<file path="src/rtl/mips_pkg.sv">
// Shared definitions for the MIPS core front end.
// FSM encoding, reset vector and instruction field positions.
package mips_pkg;

    typedef enum logic {
        FETCH = 1'b0,
        HOLD  = 1'b1
    } fetch_state_t;

    localparam logic [31:0] DEFAULT_RESET_PC = 32'h0000_0000;

    // Upper bit of the jump index and branch offset fields.
    localparam int JUMP_HI   = 25;
    localparam int BRANCH_HI = 15;

endpackage

</file>
<file path="src/rtl/instr_fetch_pc_next.sv">
// Next-PC computation: sequential, branch target and jump target.
// Purely combinational; jump outranks a taken branch.
module pc_next
    import mips_pkg::*;
(
    input  logic [31:0] pc,
    input  logic [31:0] instr,
    input  logic        branch_taken,
    input  logic        jump,
    output logic [31:0] next_pc,
    output logic [31:0] pc_plus4
);

    logic [31:0] branch_off;
    logic [31:0] branch_target;
    logic [31:0] jump_target;
    logic        unused_opcode;

    assign pc_plus4 = pc + 32'd4;

    assign branch_off = {{14{instr[BRANCH_HI]}},
                         instr[BRANCH_HI:0], 2'b00};

    assign branch_target = pc_plus4 + branch_off;

    assign jump_target = {pc_plus4[31:28],
                          instr[JUMP_HI:0], 2'b00};

    // Opcode bits are the decoder's concern, not ours.
    assign unused_opcode = ^instr[31:26];

    always_comb begin
        next_pc = pc_plus4;
        if (jump) begin
            next_pc = jump_target;
        end else if (branch_taken) begin
            next_pc = branch_target;
        end
    end

endmodule

</file>
<file path="src/rtl/instr_fetch.sv">
// Instruction fetch stage: owns the PC, handshakes with imem,
// holds the fetched word until the datapath advances.
module instr_fetch
    import mips_pkg::*;
#(
    parameter logic [31:0] RESET_PC = DEFAULT_RESET_PC
) (
    input  logic        clk,
    input  logic        rst_n,
    output logic        imem_req,
    output logic [31:0] imem_addr,
    input  logic        imem_ack,
    input  logic [31:0] imem_rdata,
    output logic [31:0] instr,
    output logic        instr_valid,
    output logic [31:0] pc,
    output logic [31:0] pc_plus4,
    input  logic        advance,
    input  logic        branch_taken,
    input  logic        jump,
    output logic [31:0] retired
);

    localparam logic [31:0] START_PC = {RESET_PC[31:2], 2'b00};

    fetch_state_t state;
    fetch_state_t state_n;

    logic [31:0] pc_q;
    logic [31:0] instr_q;
    logic [31:0] retired_q;
    logic [31:0] next_pc;
    logic        take_word;
    logic        retire;

    pc_next u_pc_next (
        .pc           (pc_q),
        .instr        (instr_q),
        .branch_taken (branch_taken),
        .jump         (jump),
        .next_pc      (next_pc),
        .pc_plus4     (pc_plus4)
    );

    always_ff @(posedge clk or negedge rst_n) begin
        if (!rst_n) begin
            state <= FETCH;
        end else begin
            state <= state_n;
        end
    end

    always_comb begin
        state_n   = state;
        imem_req  = 1'b0;
        take_word = 1'b0;
        retire    = 1'b0;
        unique case (state)
            FETCH: begin
                imem_req = 1'b1;
                if (imem_ack) begin
                    take_word = 1'b1;
                    state_n   = HOLD;
                end
            end
            HOLD: begin
                if (advance) begin
                    retire  = 1'b1;
                    state_n = FETCH;
                end
            end
            default: state_n = FETCH;
        endcase
    end

    always_ff @(posedge clk or negedge rst_n) begin
        if (!rst_n) begin
            pc_q      <= START_PC;
            instr_q   <= 32'h0;
            retired_q <= 32'h0;
        end else begin
            if (take_word) begin
                instr_q <= imem_rdata;
            end
            if (retire) begin
                // Low bits cleared so pc stays word aligned.
                pc_q      <= {next_pc[31:2], 2'b00};
                retired_q <= retired_q + 32'd1;
            end
        end
    end

    assign imem_addr   = pc_q;
    assign pc          = pc_q;
    assign instr       = instr_q;
    assign instr_valid = (state == HOLD);
    assign retired     = retired_q;

endmodule

</file>
<file path="config.mk">
export PLATFORM = ihp-sg13g2
export DESIGN_NAME = instr_fetch
export DESIGN_NICKNAME = d
export VERILOG_FILES = /design/src/rtl/mips_pkg.sv /design/src/rtl/instr_fetch_pc_next.sv /design/src/rtl/instr_fetch.sv
export SDC_FILE = /design/constraint.sdc
export NUM_CORES = 1
export LEC_CHECK = 0
export ABC_AREA = 1
export BUFFER_PORTS_ARGS = -buffer_cell sg13g2_buf_4
export CAP_MARGIN = 10
export CELL_PAD_IN_SITES_DETAIL_PLACEMENT = 0
export CELL_PAD_IN_SITES_GLOBAL_PLACEMENT = 1
export CORE_MARGIN = 20
export CORE_UTILIZATION = 40
export CTS_CLUSTER_SIZE = 8
export DETAILED_ROUTE_END_ITERATION = 12
export PLACE_DENSITY = 0.81
export SLEW_MARGIN = 25
export SYNTH_ARGS = -nofsm -noshare
export SYNTH_HDL_FRONTEND = slang
export SYNTH_SLANG_ARGS = --single-unit
</file>
<file path="constraint.sdc">
create_clock -name clk -period 3.2 [get_ports clk]
set_input_delay 0.16 -clock clk [delete_from_list [all_inputs] [get_ports clk]]
set_output_delay 0.16 -clock clk [all_outputs]
set_load 0.01 [all_outputs]
</file>
==> results.sh, run 1 <==
export IMPL_hpwl_um=21200
export IMPL_cts_sinks=95
export IMPL_io_pins=200
export IMPL_synthFlopType="dfrbpq_1"
export IMPL_hold_depth=3
export IMPL_wl_per_cell_um=25.8
export IMPL_grt_use_total_pct=8.28
export IMPL_regToRegSetupSlack_ns=0.10
export IMPL_r2r_end="imem_addr[22]$_DFFE_PN0P_"
export IMPL_r2r_cells=31
export IMPL_busiest_layer="Metal2"
export IMPL_final_core_util_pct=57.1
export IMPL_vias=5600
export IMPL_clk_pin_slew_ns=0.03
export IMPL_ys_ff_latch=95
export IMPL_clk_insertion_delay_late_ns=0.30
export IMPL_cts_buffers=17
export IMPL_grt_pass1_wl_um=39200
export IMPL_crit_path_start="imem_addr[5]$_DFFE_PN0P_"
export IMPL_die_w_um=204
export IMPL_rows=42
export IMPL_grt_start_max_net_pins=17
export IMPL_cp_arrival_ns=3.27
export IMPL_synth_area_top_cells="dfrbpq_1 43%, xnor2_1 8.1%, nand2_1 7.0%"
export IMPL_viasPerCell=5.48
export IMPL_taps=0
export IMPL_overflow=0
export IMPL_drive_gt1_share_pct=27.9
export IMPL_clock_root_buffer="buf_8"
export IMPL_crit_end="imem_addr[22]$_DFFE_PN0P_"
export IMPL_worstSetupPathDepth=31
export IMPL_syn_inst=749
export IMPL_use_metal4_pct=0
export IMPL_yosysMostFrequentCell="nand2_1"
export IMPL_yosysWarnings=1
export IMPL_die_area_sq_um=41400
export IMPL_grt_antenna_before_repair=0
export IMPL_use_metal2_pct=19.7
export IMPL_worstMarginPinSlew_ns=0.418
export IMPL_synth_area_leader_cell="dfrbpq_1"
export IMPL_fin_skew_ns=0.00444
export IMPL_cp_top_family="simple AND/OR/NAND/NOR gates"
export IMPL_yosysTopAreaCellShare_pct=43.5
export IMPL_cp_slowest_stage_delay_ns=0.25
export IMPL_first_iter_violations=184
export IMPL_violations="max-fanout violations"
export IMPL_cap_violations=0
export IMPL_synthSimpleGateAreaFrac_pct=22.9
export IMPL_power_leakage_nw=787
export IMPL_whs_ns=0.0361
export IMPL_synth_comb_area_leader="simple AND/OR/NAND/NOR gates"
export IMPL_slew_limit_headroom_pct=83.3
export IMPL_slowest_stage="dfrbpq_1"
export IMPL_end_kind="register"
export IMPL_cp_start_kind="register"
export IMPL_period_share_pct=96.8
export IMPL_coreArea_sq_um=25900
export IMPL_wirelength_um=26400
export IMPL_yosysSeqAreaShare_pct=43.5
export IMPL_io_buffers=193
export IMPL_drc_errors=0
export IMPL_start_util_pct=41.3
export IMPL_dr_pass1_iters=4
export IMPL_cts_hold_buffers=0
export IMPL_cts_tree="done"
export IMPL_max_vdd_ir_drop_v=0.00819
export IMPL_synth_common_cells="103 x nand2_1, 95 x dfrbpq_1, 84 x inv_1"
export IMPL_grt_pass1_vias=5731
export IMPL_status="complete, but fails checks"
export IMPL_finalHoldViolations=0
export IMPL_crit_type="reg -> reg"
export IMPL_ant_nets=0
export IMPL_avgSynthCellArea_sq_um=14.3
export IMPL_synth_xor_area_share_pct=10.7
export IMPL_p_per_area_nw_per_um2=384
export IMPL_area_growth_pct=38.1
export IMPL_fin_crit_ns=3.10
export IMPL_worst_path_max_fanout=4
export IMPL_setup_violations=0
export IMPL_synth_mux_area_share_pct=2.54
export IMPL_n_antenna_cell=0
export IMPL_r2r_start="imem_addr[5]$_DFFE_PN0P_"
export IMPL_critical_path_buf_inv_count=16
export IMPL_clk_path_buf_depth=2
export IMPL_synth_compound_area_share_pct=10.7
export IMPL_cpMostUsedCell="buf_1"
export IMPL_fmax_ghz=0.323
export IMPL_syn_area_sq_um=10700
export IMPL_nets=1060
export IMPL_routabilityCongestion=0.546
export IMPL_cts_max_level=4
export IMPL_cp_required_ns=3.37
export IMPL_finalMaxSlewViolations=0
export IMPL_use_metal3_pct=14.1
export IMPL_rsz0062_at_grt="yes"
export IMPL_die_h_um=204
export IMPL_hold_class="in -> reg"
export IMPL_fanout_violations=1
export IMPL_ys_types=29
==> tightest hold or removal path, cell delays in order <==
cell     delay (ns)
buf_4          0.06
nor2_1         0.05
a21oi_1        0.03
==> power breakdown <==
part / switching, W / internal [W]
Combinational: 0.00122 / 0.00119
Sequential: 0.000197 / 0.00196
Clock: 0.000357 / 0.000749
==> final cells by class <==
class                      instances  area, sq um
clock buffer                      17          749
tie                                6         43.5
inverter                          87          494
sequential                        95         4660
fill                            1513        11100
multi-input combinational        503         5130
timing repair buffer             312         3710
clock inverter                     1         5.44
==> worst min path at each step <==
| stage | startpoint | endpoint |
|---|---|---|
| after floorplan | advance | instr_valid$_DFF_PN0_ |
| after global placement | retired[31]$_DFFE_PN0P_ | retired[31]$_DFFE_PN0P_ |
| after detailed placement | retired[6]$_DFFE_PN0P_ | retired[6]$_DFFE_PN0P_ |
| after CTS | imem_rdata[12] | instr[12]$_DFFE_PN0P_ |
| after global routing | imem_rdata[6] | instr[6]$_DFFE_PN0P_ |
| final | imem_rdata[12] | instr[12]$_DFFE_PN0P_ |
==> metrics by stage <==
step	TNS (ns)	instance area, sq um	setup slack [ns]	cells	total power (W)
floorplan	0	10700	0.280	754	0.00340
global placement	0	13400	0.0509	939	0.00439
detailed placement	-0.0371	13400	-0.0371	939	0.00441
CTS	0	14200	0.0200	961	0.00554
global route	-0.712	14800	-0.156	1021	0.00601
finish	0	14800	0.102	1021	0.00567
==> state kept, by name, summed over array words and instances (netlist names) <==
| name | flops |
|---|---|
| instr | 32 |
| retired | 32 |
| imem_addr | 30 |
| instr_valid | 1 |
==> kinds of logic after synthesis <==
kind of cell	count (synthesis)
AOI/OAI and AO/OA	117
xor gates and xnor gates	79
buffers and inverters	150
DFF	95
muxes	15
other	1
and+or+nand+nor	292
==> layer usage <==
metal   routed length (um)  up-vias
Metal1                   -     2996
Metal2               14000     2540
Metal3               12000       64
Metal4                 387        0
Metal5                   0        -
==> layout by cell type (no fill, tap or decap), types with 2 or more instances in the layout <==
master	Yosys	layout
buf_4	6	190
buf_1	55	111
dfrbpq_1	95	93
nand2_1	103	88
inv_1	84	83
nor2_1	76	73
xnor2_1	60	60
a21oi_1	48	48
o21ai_1	39	39
nand2_2	18	33
nand3_1	30	30
a22oi_1	21	21
xor2_1	19	19
buf_16	0	16
mux2_1	15	15
nand4_1	11	11
nor3_2	5	9
nor2_2	6	9
nand2b_1	9	9
a221oi_1	9	9
and2_1	9	8
nor2b_2	4	8
buf_2	0	8
nor2b_1	11	7
tielo	1	6
inv_2	2	4
nand3b_1	4	4
buf_8	2	4
or2_1	2	2
dfrbpq_2	0	2
==> what timing repair did <==
action	in CTS	in global routing
setup endpoints to repair	4	16
gates resized for setup	2	37
setup buffers	4	61
pin swaps	7	33
Note: power is estimated with default switching activity, not from simulation.
==> run 2, diff against run 1 <==
CORE_UTILIZATION = 41   (was 40)
CTS_BUF_LIST = sg13g2_buf_2   (was default)
PLACE_DENSITY = 0.83   (was 0.81)
==> run 2 against run 1 <==
The flow still finishes with violations (max-fanout violations). Final cell count rose by 0.98%. First-iteration DRC count rose by 23%. Via count fell by 0.55%. Clock-buffer cell count did not move. Combinational power fell by 2%. Sequential power barely moved. Global-route usage rose by 0.36 points. Sequential share of layout area rose by 0.49 points. Fmax rose by 3.9%. Worst hold slack improved by 0.15 ns.
==> results.sh, run 2 (synthesized netlist as in run 1, its figures left out) <==
export IMPL_violations="max-fanout violations"
export IMPL_p_per_area_nw_per_um2=335
export IMPL_clk_pin_slew_ns=0.08
export IMPL_route_metal4_wl_um=449
export IMPL_period_share_pct=93.2
export IMPL_r2r_cells=29
export IMPL_cts_sinks=95
export IMPL_cts_tree="done"
export IMPL_viasPerCell=5.40
export IMPL_r2r_start="imem_addr[4]$_DFFE_PN0P_"
export IMPL_layout_commonest_cell="buf_4"
export IMPL_p_total_w=0.00488
export IMPL_wirelength_um=26500
export IMPL_placed_cell_area_sq_um=13400
export IMPL_fmax_ghz=0.335
export IMPL_dr_pass1_iters=4
export IMPL_slew_limit_headroom_pct=86.0
export IMPL_clock_root_buffer="buf_2"
export IMPL_cap_violations=0
export IMPL_cts_max_level=4
export IMPL_cp_arrival_ns=2.82
export IMPL_hold_depth=4
export IMPL_nets=1070
export IMPL_layout_common_cells="191 x buf_4, 89 x buf_1, 88 x dfrbpq_1"
export IMPL_finalHoldViolations=0
export IMPL_crit_chain="nand3_1 > nor3_2 > nand4_1 > nor2_2 > nand4_1 > nor2_2 > nand2_2 > nor2_2 > nand2_2 > nor2_2 > nand2_2 > nor2_2 > nand2_2 > nor3_2 > nand2_2 > nor2_2 > nand2_2 > nor3_2 > nand3_1 > xor2_1 > inv_2 > buf_8"
export IMPL_die_h_um=202
export IMPL_max_vdd_ir_drop_v=0.00340
export IMPL_hold_class="in -> reg"
export IMPL_grt_start_max_net_pins=17
export IMPL_die_w_um=202
export IMPL_slowest_stage="dfrbpq_2"
export IMPL_overflow=0
export IMPL_hold_end="instr[4]$_DFFE_PN0P_"
export IMPL_rsz0062_at_grt="yes"
export IMPL_taps=0
export IMPL_status="complete, but fails checks"
export IMPL_drc_errors=0
export IMPL_worstMarginPinSlew_ns=0.351
export IMPL_finalSetupTns_ns=0
export IMPL_io_buffers=193
export IMPL_cp_start_kind="register"
export IMPL_clk_path_buf_depth=2
export IMPL_route_metal3_wl_um=12200
export IMPL_setup_violations=0
export IMPL_drive_gt1_share_pct=28.1
export IMPL_metal2_length_um=13800
export IMPL_cts_buffers=17
export IMPL_fin_skew_ns=0.0230
export IMPL_grt_pass1_wl_um=39700
export IMPL_worst_path_max_fanout=4
export IMPL_ant_nets=0
export IMPL_vias=5569
export IMPL_fanout_violations=1
export IMPL_cp_top_family="simple AND/OR/NAND/NOR gates"
export IMPL_routabilityCongestion=0.547
export IMPL_clk_insertion_delay_late_ns=0.36
export IMPL_grt_antenna_before_repair=0
export IMPL_crit_type="reg -> out"
export IMPL_cp_required_ns=3.04
export IMPL_grt_pass1_vias=5887
export IMPL_dp_slack_ns=-0.0148
export IMPL_io_pins=200
export IMPL_r2r_end="imem_addr[30]$_DFFE_PN0P_"
export IMPL_final_cell_area_sq_um=14600
export IMPL_n_antenna_cell=0
export IMPL_die_area_sq_um=40600
export IMPL_critical_path_buf_inv_count=2
export IMPL_fin_crit_ns=2.98
export IMPL_power_leakage_nw=782
export IMPL_grt_use_total_pct=8.64
export IMPL_coreArea_sq_um=25600
export IMPL_hpwl_um=21200
export IMPL_first_iter_violations=227
export IMPL_hp_start="imem_ack"
export IMPL_regToRegSetupSlack_ns=0.22
export IMPL_area_growth_pct=36.3
export IMPL_wl_per_cell_um=25.7
export IMPL_finalMaxSlewViolations=0
export IMPL_start_util_pct=41.8
export IMPL_layout_setup_ws_ns=0.218
export IMPL_end_kind="primary output"
export IMPL_rows=42
export IMPL_cp_slowest_stage_delay_ns=0.21
run 2: cell types whose count changed in the layout (fill, tap and decap cells not counted), moves of 5 or more:
cell           before  now
buf_2               8   21
dfrbpq_1           93   88
buf_1             111   89
dlygate4sd3_1       0   36
buf_16             16    0
dfrbpq_2            2    7
run 2: stage by stage:
step / cells / hold slack, ns / utilization [%]
final: 1031 / 0.190 / 57.0
after floorplan: 754 / 0.243 / -
after global placement: 933 / 0.276 / 52.2
after global routing: 1031 / 0.148 / 57.0
after detailed placement: 933 / 0.278 / 52.2
after CTS: 999 / 0.00346 / 55.4
run 2: layout make-up:
| cell class | instances | area (sq um) |
|---|---|---|
| fill | 1476 | 11000 |
| multi-input combinational | 503 | 5130 |
| sequential | 95 | 4670 |
| timing repair buffer | 322 | 4090 |
| inverter | 87 | 495 |
| clock buffer | 17 | 154 |
| tie | 6 | 43.5 |
| clock inverter | 1 | 5.44 |
run 2: worst max path at each step:
stage / startpoint / to / slack (ns) / cells after the start
6_report: imem_addr[4]$_DFFE_PN0P_ / pc_plus4[31] / 0.22 / 22
5_1_grt: imem_addr[2]$_DFFE_PN0P_ / pc_plus4[31] / -0.14 / 22
4_1_cts: imem_addr[2]$_DFFE_PN0P_ / pc_plus4[31] / -0.04 / 22
3_5_place_dp: retired[1]$_DFFE_PN0P_ / retired[31]$_DFFE_PN0P_ / -0.01 / 28
3_3_place_gp: retired[1]$_DFFE_PN0P_ / retired[31]$_DFFE_PN0P_ / 0.07 / 28
2_1_floorplan: imem_addr[2]$_DFFE_PN0P_ / imem_addr[30]$_DFFE_PN0P_ / 0.28 / 30
run 2: what timing repair did:
item,in CTS,in global routing
hold endpoints to repair,38,2
setup buffers,14,35
gates resized for setup,3,40
hold buffers,34,2
pin swaps,9,20
setup endpoints to repair,6,21
run 2: where the power goes:
part	switching [W]	internal, W
sequential	0.000200	0.00195
clock	0.000257	0.000105
combinational	0.00120	0.00117
run 2: worst reg2reg max path, delay by kind of cell, from the launching register on:
kind / cells / stage delay [ns]
AO/OA/AOI/OAI: 1 / 0.09
XOR/XNOR: 1 / 0.15
buffers and inverters: 2 / 0.17
flip-flops: 1 / 0.21
AND/OR/NAND/NOR: 25 / 2.26
run 2: routing by layer:
| metal | vias to the layer above | GRT usage [%] | share of wire [%] |
|---|---|---|---|
| Metal3 | 64 | 14.8 | 46 |
| Metal1 | 3012 | - | - |
| Metal2 | 2493 | 20.3 | 52 |
| Metal5 | - | 0 | 0 |
| Metal4 | 0 | 0 | 1.7 |
==> run 3, diff against run 2 <==
PLACE_DENSITY = 0.89   (was 0.83)
==> run 3 against run 2 <==
Cell area increased by 1.7%. Setup slack got worse by 0.13 ns. Non-clock buffer count increased by 30. Die area is the same. Utilization up 0.99 points. Clock power fell by 2%. The flow still finishes with violations (max-fanout violations). Critical endpoint is now pc_plus4[26]. Register-to-register slack worse by 0.098 ns. Final cell count rose by 2.9%. Sequential cell count stayed put.
==> results.sh, run 3 (synthesized netlist as in run 1, its figures left out) <==
export IMPL_violations="max-fanout violations"
export IMPL_status="complete, but fails checks"
export IMPL_grt_pass1_wl_um=39800
export IMPL_clock_root_buffer="buf_2"
export IMPL_clk_insertion_delay_late_ns=0.36
export IMPL_ant_nets=0
export IMPL_taps=0
export IMPL_setup_violations=0
export IMPL_r2r_start="imem_addr[2]$_DFFE_PN0P_"
export IMPL_route_metal4_wl_um=554
export IMPL_hpwl_um=21100
export IMPL_wl_per_cell_um=25.5
export IMPL_max_vdd_ir_drop_v=0.0112
export IMPL_routabilityCongestion=0.547
export IMPL_grt_use_total_pct=8.70
export IMPL_viasPerCell=5.36
export IMPL_wirelength_um=27100
export IMPL_cts_sinks=95
export IMPL_worstMarginPinSlew_ns=0.305
export IMPL_grt_pass1_vias=5850
export IMPL_cap_violations=0
export IMPL_die_h_um=202
export IMPL_final_core_util_pct=58.0
export IMPL_finalSetupTns_ns=0
export IMPL_vias=5684
export IMPL_grt_antenna_before_repair=0
export IMPL_clk_path_buf_depth=2
export IMPL_die_w_um=202
export IMPL_nets=1100
export IMPL_crit_end="pc_plus4[26]"
export IMPL_period_share_pct=97.2
export IMPL_grt_start_max_net_pins=17
export IMPL_route_metal3_wl_um=11600
export IMPL_layout_commonest_cell="buf_4"
export IMPL_rsz0062_at_grt="yes"
export IMPL_io_buffers=193
export IMPL_dr_pass1_iters=4
export IMPL_coreArea_sq_um=25600
export IMPL_fmax_ghz=0.321
export IMPL_worst_path_max_fanout=3
export IMPL_cts_buffers=17
export IMPL_crit_path_start="imem_addr[2]$_DFFE_PN0P_"
export IMPL_area_growth_pct=38.6
export IMPL_metal2_length_um=14900
export IMPL_r2r_end="imem_addr[30]$_DFFE_PN0P_"
export IMPL_first_iter_violations=217
export IMPL_fin_crit_ns=3.11
export IMPL_drive_gt1_share_pct=28.1
export IMPL_fanout_violations=1
export IMPL_io_pins=200
export IMPL_die_area_sq_um=40600
export IMPL_end_kind="primary output"
export IMPL_regToRegSetupSlack_ns=0.12
export IMPL_cp_start_kind="register"
export IMPL_hold_class="in -> reg"
export IMPL_layout_common_cells="190 x buf_4, 117 x buf_1, 90 x dfrbpq_1"
export IMPL_start_util_pct=41.8
export IMPL_r2r_cells=31
export IMPL_power_leakage_nw=770
export IMPL_finalMaxSlewViolations=0
export IMPL_p_per_area_nw_per_um2=336
export IMPL_cp_arrival_ns=2.95
export IMPL_clk_pin_slew_ns=0.08
export IMPL_hold_depth=4
export IMPL_rows=42
export IMPL_overflow=0
export IMPL_cp_required_ns=3.04
export IMPL_drc_errors=0
export IMPL_fin_skew_ns=0.0203
export IMPL_crit_type="reg -> out"
export IMPL_n_antenna_cell=0
export IMPL_finalHoldViolations=0
export IMPL_cts_max_level=4
export IMPL_cts_tree="done"
export IMPL_slew_limit_headroom_pct=87.8
run 3: cell types whose count changed in the layout (fill, tap and decap cells not counted), sizes merged:
cell | before | now
dlygate4sd3 | 36 | 35
buf | 303 | 334
run 3: how the worst min path moves through the flow:
stage                            start                        to
2_1_floorplan                  advance     instr_valid$_DFF_PN0_
3_3_place_gp   retired[31]$_DFFE_PN0P_   retired[31]$_DFFE_PN0P_
3_5_place_dp   retired[31]$_DFFE_PN0P_   retired[31]$_DFFE_PN0P_
4_1_cts                 imem_rdata[10]     instr[10]$_DFFE_PN0P_
5_1_grt                   branch_taken  imem_addr[9]$_DFFE_PN0P_
6_report                  branch_taken  imem_addr[9]$_DFFE_PN0P_
run 3: cell type report:
cell class / count / area [sq um]
tie cells: 6 / 43.5
clock inverters: 1 / 5.44
multi-input cells: 503 / 5170
inverters: 87 / 494
fillers: 1460 / 10800
repair buffers: 352 / 4310
clock buffers: 17 / 154
flip-flops and latches: 95 / 4660
run 3: worst max-delay path, cell delays in order (launching register included):
cell      delay, ns
dfrbpq_1       0.21
nand3_1        0.11
nor3_2         0.14
nand4_1        0.19
nor2_2         0.11
nand4_1        0.14
buf_1          0.11
nor2_2         0.07
nand2_2        0.07
nor2_2         0.10
nand2_2        0.10
nor2_2         0.09
nand2_2        0.07
nor2_2         0.08
nand2_2        0.08
nor3_2         0.12
nand2_2        0.08
nor2_2         0.10
buf_1          0.10
xor2_1         0.16
buf_1          0.11
buf_1          0.07
buf_1          0.07
buf_2          0.08
buf_8          0.07
run 3: report_power, final:
| group | switching, W | internal [W] | total (W) |
|---|---|---|---|
| sequential | 0.000192 | 0.00195 | 0.00214 |
| combinational | 0.00126 | 0.00124 | 0.00249 |
| clock | 0.000251 | 0.000105 | 0.000357 |
| total | 0.00170 | 0.00329 | 0.00499 |
run 3: layer usage:
metal   vias up  GRT usage [%]  share of wire (%)
Metal1     3072              -                  -
Metal5        -              0              0.048
Metal3      101           13.8                 43
Metal4        4          0.177                2.0
Metal2     2507           21.6                 55
run 3: timing repair:
item / 4_1_cts / 5_1_grt
endpoints found under the setup margin: 5 / 20
endpoints found under the hold margin: 35 / 2
pin swaps: 10 / 31
resized for setup: 4 / 51
setup buffers: 29 / 58
hold buffers: 33 / 2
run 3: stage by stage:
step / total power [W] / setup slack (ns) / std cells / hold slack (ns) / cell area [sq um]
after CTS: 0.00479 / -0.0260 / 1016 / 0.00419 / 14300
after floorplan: 0.00340 / 0.280 / 754 / 0.243 / 10700
final: 0.00499 / 0.0895 / 1061 / 0.0674 / 14800
after global routing: 0.00533 / -0.228 / 1061 / 0.0250 / 14800
after global placement: 0.00438 / 0.105 / 936 / 0.274 / 13400
after detailed placement: 0.00440 / 0.00666 / 936 / 0.273 / 13400
